## src/rtl/trace_pkg.sv

```systemverilog
// Shared definitions for the output-port trace monitor: run-state encoding
// and the record-width helpers that size the holding registers and FIFO.
package trace_pkg;

  typedef enum logic [1:0] {
    ST_RUN     = 2'd0,
    ST_HALTED  = 2'd1,
    ST_TIMEOUT = 2'd2
  } trace_state_e;

  function automatic int ch_width(input int channels);
    return (channels > 1) ? $clog2(channels) : 1;
  endfunction

  function automatic int rec_width(input int ts_w, input int channels, input int data_w);
    return ts_w + ch_width(channels) + data_w;
  endfunction

endpackage

```

## src/rtl/trace_fifo.sv

```systemverilog
// First-word-fall-through FIFO with extra-MSB pointers; head is presented
// combinationally and forced to zero while empty.
module trace_fifo #(
  parameter int WIDTH = 8,
  parameter int DEPTH = 16
) (
  input  logic                   clk,
  input  logic                   reset,
  input  logic                   push,
  input  logic [WIDTH-1:0]       push_data,
  input  logic                   pop,
  output logic [WIDTH-1:0]       head,
  output logic                   empty,
  output logic                   full,
  output logic [$clog2(DEPTH):0] count
);

  localparam int AW = $clog2(DEPTH);

  logic [WIDTH-1:0] mem_r [DEPTH];
  logic [AW:0]      wr_ptr_r;
  logic [AW:0]      rd_ptr_r;
  logic             do_push_s;
  logic             do_pop_s;

  // Occupancy flags, accepted push/pop and head presentation
  always_comb begin
    empty     = (wr_ptr_r == rd_ptr_r);
    full      = (wr_ptr_r[AW-1:0] == rd_ptr_r[AW-1:0]) && (wr_ptr_r[AW] != rd_ptr_r[AW]);
    count     = wr_ptr_r - rd_ptr_r;
    do_pop_s  = pop && !empty;
    do_push_s = push && (!full || do_pop_s);
    if (empty) begin
      head = '0;
    end else begin
      head = mem_r[rd_ptr_r[AW-1:0]];
    end
  end

  // Storage array, written only on an accepted push
  always_ff @(posedge clk) begin
    if (do_push_s) begin
      mem_r[wr_ptr_r[AW-1:0]] <= push_data;
    end
  end

  // Read and write pointers
  always_ff @(posedge clk or negedge reset) begin
    if (!reset) begin
      wr_ptr_r <= '0;
      rd_ptr_r <= '0;
    end else begin
      if (do_push_s) begin
        wr_ptr_r <= wr_ptr_r + {{AW{1'b0}}, 1'b1};
      end
      if (do_pop_s) begin
        rd_ptr_r <= rd_ptr_r + {{AW{1'b0}}, 1'b1};
      end
    end
  end

endmodule

```

## src/rtl/oport_trace_monitor.sv

```systemverilog
// Timestamps output-port strobes into per-channel holding registers, drains
// them by fixed priority into a trace FIFO, and tracks run/halted/timeout.
module oport_trace_monitor
  import trace_pkg::*;
#(
  parameter int  DATA_W   = 8,
  parameter int  CHANNELS = 1,
  parameter int  DEPTH    = 16,
  parameter int  TS_W     = 16,
  parameter int  TIMEOUT  = 0,
  localparam int CW       = ch_width(CHANNELS),
  localparam int REC_W    = rec_width(TS_W, CHANNELS, DATA_W),
  localparam int CNT_W    = $clog2(DEPTH) + 1
) (
  input  logic                       clk,
  input  logic                       reset,
  input  logic [CHANNELS-1:0]        go,
  input  logic [CHANNELS*DATA_W-1:0] oport,
  input  logic                       halt,
  input  logic                       rd_en,
  output logic                       rd_valid,
  output logic [REC_W-1:0]           rd_data,
  output logic [CNT_W-1:0]           count,
  output logic                       overflow,
  output logic [7:0]                 drop_count,
  output logic [1:0]                 state
);

  localparam int            IW   = (TIMEOUT > 0) ? $clog2(TIMEOUT + 1) : 1;
  localparam logic [IW-1:0] TO_V = IW'(TIMEOUT);

  trace_state_e        st_r;
  logic [TS_W-1:0]     ts_r;
  logic [IW-1:0]       idle_r;
  logic [IW-1:0]       idle_nxt_s;
  logic [CHANNELS-1:0] hold_v_r;
  logic [REC_W-1:0]    hold_r [CHANNELS];
  logic                overflow_r;
  logic [7:0]          drop_count_r;

  logic                run_s;
  logic                fifo_empty_s;
  logic                fifo_full_s;
  logic                pop_s;
  logic                can_drain_s;
  logic                found_s;
  logic                push_s;
  logic [REC_W-1:0]    push_data_s;
  logic [CHANNELS-1:0] drain_sel_s;
  logic [CHANNELS-1:0] drained_s;
  logic [CHANNELS-1:0] accept_s;
  logic [CHANNELS-1:0] drop_s;
  logic [3:0]          ndrop_s;
  logic [8:0]          drop_sum_s;
  logic                timeout_hit_s;

  // Priority drain, strobe acceptance/drop decisions and counter next-values
  always_comb begin
    run_s       = (st_r == ST_RUN);
    pop_s       = rd_en && !fifo_empty_s;
    can_drain_s = !fifo_full_s || pop_s;
    found_s     = 1'b0;
    push_data_s = '0;
    drain_sel_s = '0;
    for (int i = 0; i < CHANNELS; i++) begin
      if (hold_v_r[i] && !found_s) begin
        drain_sel_s[i] = 1'b1;
        push_data_s    = hold_r[i];
        found_s        = 1'b1;
      end else begin
        drain_sel_s[i] = 1'b0;
      end
    end
    push_s    = found_s && can_drain_s;
    drained_s = drain_sel_s & {CHANNELS{can_drain_s}};
    accept_s  = go & {CHANNELS{run_s}} & (~hold_v_r | drained_s);
    drop_s    = go & {CHANNELS{run_s}} & hold_v_r & ~drained_s;
    ndrop_s   = 4'd0;
    for (int i = 0; i < CHANNELS; i++) begin
      ndrop_s = ndrop_s + {3'd0, drop_s[i]};
    end
    drop_sum_s = {1'b0, drop_count_r} + {5'd0, ndrop_s};
    if (|accept_s) begin
      idle_nxt_s = '0;
    end else if (idle_r == TO_V) begin
      idle_nxt_s = idle_r;
    end else begin
      idle_nxt_s = idle_r + {{(IW-1){1'b0}}, 1'b1};
    end
    timeout_hit_s = (TIMEOUT != 0) && (idle_nxt_s == TO_V);
  end

  // Channel holding registers: capture on accepted strobe, clear on drain
  always_ff @(posedge clk or negedge reset) begin
    if (!reset) begin
      hold_v_r <= '0;
      for (int i = 0; i < CHANNELS; i++) begin
        hold_r[i] <= '0;
      end
    end else begin
      for (int i = 0; i < CHANNELS; i++) begin
        if (accept_s[i]) begin
          hold_r[i]   <= {ts_r, CW'(i), oport[i*DATA_W +: DATA_W]};
          hold_v_r[i] <= 1'b1;
        end else if (drained_s[i]) begin
          hold_v_r[i] <= 1'b0;
        end
      end
    end
  end

  // Run-state machine with timestamp and idle counters; halt beats timeout
  always_ff @(posedge clk or negedge reset) begin
    if (!reset) begin
      st_r   <= ST_RUN;
      ts_r   <= '0;
      idle_r <= '0;
    end else begin
      case (st_r)
        ST_RUN: begin
          ts_r   <= ts_r + {{(TS_W-1){1'b0}}, 1'b1};
          idle_r <= idle_nxt_s;
          if (halt) begin
            st_r <= ST_HALTED;
          end else if (timeout_hit_s) begin
            st_r <= ST_TIMEOUT;
          end
        end
        ST_HALTED, ST_TIMEOUT: begin
          st_r <= st_r;
        end
        default: begin
          st_r <= ST_HALTED;
        end
      endcase
    end
  end

  // Sticky overflow flag and saturating drop counter
  always_ff @(posedge clk or negedge reset) begin
    if (!reset) begin
      overflow_r   <= 1'b0;
      drop_count_r <= 8'd0;
    end else begin
      overflow_r <= overflow_r || (|drop_s);
      if (drop_sum_s[8]) begin
        drop_count_r <= 8'hFF;
      end else begin
        drop_count_r <= drop_sum_s[7:0];
      end
    end
  end

  trace_fifo #(
    .WIDTH (REC_W),
    .DEPTH (DEPTH)
  ) u_fifo (
    .clk       (clk),
    .reset     (reset),
    .push      (push_s),
    .push_data (push_data_s),
    .pop       (rd_en),
    .head      (rd_data),
    .empty     (fifo_empty_s),
    .full      (fifo_full_s),
    .count     (count)
  );

  assign rd_valid   = !fifo_empty_s;
  assign overflow   = overflow_r;
  assign drop_count = drop_count_r;
  assign state      = st_r;

endmodule

```

## config.mk

```make
export PLATFORM = asap7
export DESIGN_NAME = oport_trace_monitor
export DESIGN_NICKNAME = d
export VERILOG_FILES = /design/src/rtl/trace_pkg.sv /design/src/rtl/trace_fifo.sv /design/src/rtl/oport_trace_monitor.sv
export SDC_FILE = /design/constraint.sdc
export NUM_CORES = 1
export LEC_CHECK = 0
export ABC_AREA = 1
export BUFFER_PORTS_ARGS = -buffer_cell BUFx3_ASAP7_75t_R
export CAP_MARGIN = 30
export CORE_MARGIN = 0.75
export CORE_UTILIZATION = 60
export CORNER = TC
export DETAILED_ROUTE_END_ITERATION = 8
export HOLD_SLACK_MARGIN = 2.0
export PLACE_DENSITY = 0.75
export SLEW_MARGIN = 40
export SYNTH_ARGS = -nofsm -noshare
export SYNTH_HDL_FRONTEND = slang
export SYNTH_SLANG_ARGS = --single-unit
```

## constraint.sdc

```tcl
# times in ps, capacitances in fF
create_clock -name clk -period 460 [get_ports clk]
set_input_delay 23 -clock clk [delete_from_list [all_inputs] [get_ports clk]]
set_output_delay 23 -clock clk [all_outputs]
set_load 1 [all_outputs]
```

==> results of run 1 <==
==> worst max path at each step <==
stage                  startpoint             endpoint  depth (start not counted)
6_report       u_fifo.rd_ptr_r[1]  u_fifo.mem_r[11][3]                          8
5_1_grt        u_fifo.rd_ptr_r[2]             count[4]                          7
4_1_cts        u_fifo.rd_ptr_r[0]           rd_data[9]                          9
3_5_place_dp   u_fifo.rd_ptr_r[1]          rd_data[14]                         10
3_3_place_gp   u_fifo.wr_ptr_r[0]            hold_r[2]                          8
2_1_floorplan  u_fifo.rd_ptr_r[3]           hold_r[13]                         10
==> kinds of logic after synthesis <==
kind of cell | after synthesis
AOI/OAI and AO/OA | 753
xor gates and xnor gates | 31
adders and majority gates | 3
buffers and inverters | 362
DFF | 445
other | 2
and+or+nand+nor | 711
==> state kept, by name, indices dropped and copies added, names as in the netlist <==
register / count
state: 1
u_fifo.mem_r: 384
u_fifo.rd_ptr_r: 5
hold_v_r: 1
ts_r: 16
hold_r: 24
overflow: 1
u_fifo.wr_ptr_r: 5
drop_count: 8
==> stage by stage <==
| step | hold slack (ps) | TNS, ps | instance area (um^2) |
|---|---|---|---|
| after floorplan | 1.84 | 0 | 322 |
| after global placement | 48.4 | 0 | 316 |
| after CTS | 8.71 | 0 | 331 |
| after global routing | 11.0 | -342 | 333 |
| final | 11.8 | -348 | 333 |
| after detailed placement | 28.8 | 0 | 317 |
==> cell usage in the layout, fill, tap and decap left out, drive strengths merged, types with 18 or more instances in the layout <==
cell	instances
AO21	278
XOR2	26
BUF	200
OAI21	277
DFFASRHQN	61
AO32	21
NAND3	20
NAND2	117
AND2	18
TIEHI	61
NOR2	201
OR3	86
OR5	253
DFFHQN	384
AOI21	57
OA211	63
INV	99
OA21	39
==> tightest hold or removal path, stage by stage <==
cell	delay (ps)
BUFx2	14
BUFx3	15
BUFx2	16
AND2x2	26
AO21x1	23
OAI21x1	8
==> power by group through the flow <==
stage | clock (uW) | sequential (uW) | combinational, uW
5_1_grt | 851 | 1170 | 1670
2_1_floorplan | 0 | 1200 | 1190
6_report | 822 | 1170 | 1610
3_3_place_gp | 0 | 1210 | 1510
4_1_cts | 822 | 1170 | 1550
3_5_place_dp | 0 | 1210 | 1520
==> what timing repair did <==
action                     CTS  global route
hold buffers                46             0
cloned                       1             1
setup buffers                2             7
gates resized for setup     11            34
hold endpoints to repair    82             0
setup endpoints to repair   26           145
pin swaps                    0             9
==> metal layers <==
layer / global-route usage, % / vias up / routed length, um
M7: 0 / - / 0
M4: 2.84 / 133 / 956
M3: 31.7 / 1815 / 3930
M5: 2.03 / 0 / 167
M2: 35.0 / 12800 / 2550
M1: - / 8238 / -
M6: 0 / 0 / 0
==> area by class of cell <==
class / instances / area share (%)
Multi-Input combinational cell: 1498 / 47.3
Clock buffer: 36 / 2.70
Inverter: 91 / 1.32
Timing Repair Buffer: 164 / 5.56
Clock inverter: 9 / 0.280
Tie cell: 63 / 0.826
Sequential cell: 445 / 40.5
Tap cell: 170 / 1.49
==> qor.yml, run 1 <==
leakage_uw: 0.295
min_path_cells: 6
setup.worst_path.start_class: "register"
synth_xor_area_share_pct: 1.56
grt_max_degree: 256
final_layout_size_suffix_gt1_share_pct: 16.5
status: "complete, but fails checks"
hold_class: "primary input to register"
routedWlPerCell_um: 3.07
die_area_um2: 603
seq_area_frac_synth_pct: 42.3
fin_util_pct: 63.2
grt_pass1_wl_um: 11500
slew_violations: 14
wl_um: 7600
ir_drop_uv: 5320
port_buffers: 52
yosys.area.top_type: "DFFHQNx1"
io_pins: 55
hpwlAfterDp_um: 4280
nets: 2304
synth_comb_area_leader: "compound AO/OA/AOI/OAI gates"
finClkSkew_ps: 10.1
antenna_cells: 0
fin_crit_sh_pct: 103
finalCriticalPeriod_ps: 475
place_congestion: 0.573
path_delay_family: "simple AND/OR/NAND/NOR gates"
path_clk_slew_ps: 19
cts_sinks: 445
grt_pass1_vias: 20500
violations: "max-slew violations, negative setup slack"
drt-vias-per-instance: 9.30
holdPathEnd: "hold_r[9]"
cts_tree: "built"
arrival_ps: 550
power_per_cell_area_nw_per_um2: 10800
dp_cells: 2371
yosys-top-cells-count: "DFFHQNx1, AO21x1, OAI21x1"
fillerInstances: 2506
swShare_pct: 35.7
path_cells: "BUFx3, XOR2x2, NOR2x1, NAND3x2, NAND2x2, BUFx24, OR5x1, OAI21x1"
regArea_um2: 135
syn_to_final_growth_pct: 4.49
synth_cell_types: 36
clk_latency_ps: 97
synth_compound_area_share_pct: 25.0
rsz0062_at_grt: "yes"
htreeDepth: 1
ys_ff_latch: 445
yosysWarningCount: 1
cp_num_buf_inv: 2
vias: 23000
syn_area_per_cell_um2: 0.138
setup_slack_ps: -15.5
combPwrFrac_pct: 44.7
die_w_um: 24.6
slew_headroom_pct: -1.95
cts_buffers: 25
cts_buffer_depth: 3
path_class: "register to register"
finalSetupViolations: 47
core_um2: 528
die_h_um: 24.6
reg2reg_depth: 8
r2r_setup_slack_ps: -15
synth_area_um2: 319
min_from: "go"
pwr-share-clk_pct: 22.8
dp_slack_ps: 63.3
antenna_left: 0
synthArstFlopShare_pct: 13.7
critPathRequiredTime_ps: 535
synthFlopType: "DFFHQNx1"
std_cell_rows: 85
end_kind: "register"
start_util_pct: 60.4
synth_area_leaders: "DFFHQNx1, OAI21x1, OR5x1"
r2r_end: "u_fifo.mem_r[11][3]"
drc: 0
grtUsageTotal_pct: 14.8
first_pass_iters: 4
synthCells: 2307
finalHoldViolCount: 0
critPathMaxFanout: 128
r2r_start: "u_fifo.rd_ptr_r[1]"
p_int_uw: 2310
stdcell_count: 2476
yosysMostFrequentCell: "DFFHQNx1"
yosys.area_share.simple_pct: 22.7
grt_overflow_total: 0
power_frac_seq_pct: 32.5
yosysTopAreaCellShare_pct: 35.1
total_power_uw: 3600
yosys.area_share.adder_pct: 0.192
cpMaxStageDelayCell: "OR5x1"
worst_pin_slew_ps: 326
maxCapViolations: 0
max_freq_ghz: 2.10
multiInputGateArea_um2: 158
drtIter0Drc: 681
crit_path_max_incr_delay_ps: 90
root_buffer: "BUFx8"
switchingPower_uw: 1290
Power figures use the tool's default switching activity.
==> run 2: changes to the inputs <==
--- a/config.mk
+++ b/config.mk
@@ -14,7 +14,8 @@
 export DETAILED_ROUTE_END_ITERATION = 8
 export HOLD_SLACK_MARGIN = 2.0
 export PLACE_DENSITY = 0.75
-export SLEW_MARGIN = 40
+export SKIP_CTS_REPAIR_TIMING = 1
+export SLEW_MARGIN = 20
 export SYNTH_ARGS = -nofsm -noshare
 export SYNTH_HDL_FRONTEND = slang
 export SYNTH_SLANG_ARGS = --single-unit
==> qor.yml, run 2 (synthesis results as in run 1) <==
status: "complete, but fails checks"
violations: "negative setup slack"
dp_cells: 2367
grt_pass1_vias: 20300
antenna_left: 0
finalSetupViolations: 7
wl_um: 7760
m3_usage_pct: 30.5
slew_headroom_pct: 5.45
grtUsagem4_pct: 2.88
cpMaxStageDelayCell: "DFFASRHQNx1"
worst_pin_slew_ps: 303
r2r_setup_slack_ps: 16
drt-vias-per-instance: 9.45
hpwlAfterDp_um: 4260
arrival_ps: 442
m2_usage_pct: 34.3
std_cell_rows: 85
routedWlPerCell_um: 3.14
wl_m2_um: 2620
leakage_uw: 0.293
stdcell_count: 2473
reg2reg_depth: 9
cts_buffers: 24
clk_latency_ps: 99
hold_class: "primary input to asynchronous set/reset pin"
ir_drop_uv: 6810
setup_tns_ps: -14.9
fin_crit_sh_pct: 101
syn_to_final_growth_pct: 4.31
multiInputGateArea_um2: 158
slew_violations: 0
nets: 2301
path_class: "register to output pin"
htreeDepth: 1
r2r_end: "u_fifo.mem_r[10][4]"
finClkSkew_ps: 12.6
port_buffers: 52
vias: 23400
io_pins: 55
place_congestion: 0.573
root_buffer: "BUFx8"
r2r_start: "u_fifo.rd_ptr_r[1]"
cts_buffer_depth: 3
critPathMaxFanout: 90
cp_common_cell: "NAND2x1"
drc: 0
setup_slack_ps: -4.86
path_cells: "BUFx10, INVx4, BUFx24, OR3x1, OA211x2, NAND2x1, NAND2x1, AOI21x1, BUFx3"
path_clk_slew_ps: 18
regArea_um2: 135
total_power_uw: 3640
setup.worst_path.start_class: "register"
finalCriticalPeriod_ps: 465
die_h_um: 24.6
final_layout_size_suffix_gt1_share_pct: 16.4
fillerInstances: 2518
crit_path_max_incr_delay_ps: 71
first_pass_iters: 4
power_per_cell_area_nw_per_um2: 10900
cts_tree: "built"
fin_util_pct: 63.1
finalHoldViolCount: 0
grt_pass1_wl_um: 11300
end_kind: "output pin"
drtIter0Drc: 609
final_cell_mix: "DFFHQNx1, AO21x1, OAI21x1, OR5x1, NOR2x1"
die_area_um2: 603
largest_reg_flops: 384
route.m3.wl_um: 3940
busiest_layer: "M2"
maxCapViolations: 0
start_util_pct: 60.4
die_w_um: 24.6
antenna_cells: 0
max_freq_ghz: 2.15
critPathRequiredTime_ps: 437
final_common_cell: "DFFHQNx1"
cts_sinks: 445
grt_overflow_total: 0
wl_m4_um: 1000
grtUsageTotal_pct: 14.5
grt_max_degree: 256
core_um2: 528
[run 2: cell count changes in the layout (fill, tap and decap cells not counted), moves of 2 or more]
cell and change:
INVx6 +2, BUFx24 +3, BUFx12f -5, BUFx12 -2
INVx2 +2, BUFx2 -2, BUFx5 -2
[run 2: routing by layer]
metal	part of all wire (%)	vias to the layer above
M2	34	13000
M4	13	184
M1	-	8232
M3	51	1965
M7	0	-
M5	2.6	4
M6	0.013	0
[run 2: area by class of cell]
cell class	instances	share of cell area, %
Inverter	91	1.29
Clock inverter	12	0.289
Timing Repair Buffer	162	5.42
Tie cell	63	0.828
Sequential cell	445	40.6
Tap cell	170	1.49
Clock buffer	32	2.71
Multi-Input combinational cell	1498	47.4
[run 2: stage by stage]
stage / setup slack (ps) / hold slack (ps) / instance area [um^2]
floorplan: 117 / 1.84 / 322
global placement: 63.8 / 48.4 / 316
detailed placement: 58.6 / 48.8 / 316
CTS: -41.0 / -58.0 / 326
global route: -15.0 / 6.26 / 333
finish: -4.86 / 4.03 / 333
[run 2: power breakdown]
group	switching (uW)	internal, uW
logic	868	769
clock network	413	425
registers	23.8	1140
total	1310	2340
[run 2: critical path: cells and delay by family, from the launching register on]
kind	cells	cell delay, ps
buf+inv	4	105
simple gates	3	75
flops	1	71
compound gates	2	58
[run 2: worst max path at each step]
| stage | from | end | slack, ps | depth (start not counted) |
|---|---|---|---|---|
| 6_report | u_fifo.rd_ptr_r[0] | rd_data[23] | -5 | 9 |
| 5_1_grt | u_fifo.rd_ptr_r[0] | rd_data[23] | -15 | 9 |
| 4_1_cts | u_fifo.rd_ptr_r[1] | rd_data[14] | -41 | 10 |
| 3_5_place_dp | u_fifo.wr_ptr_r[0] | hold_r[3] | 59 | 8 |
| 3_3_place_gp | u_fifo.wr_ptr_r[0] | hold_r[2] | 64 | 8 |
| 2_1_floorplan | u_fifo.rd_ptr_r[3] | hold_r[13] | 117 | 10 |
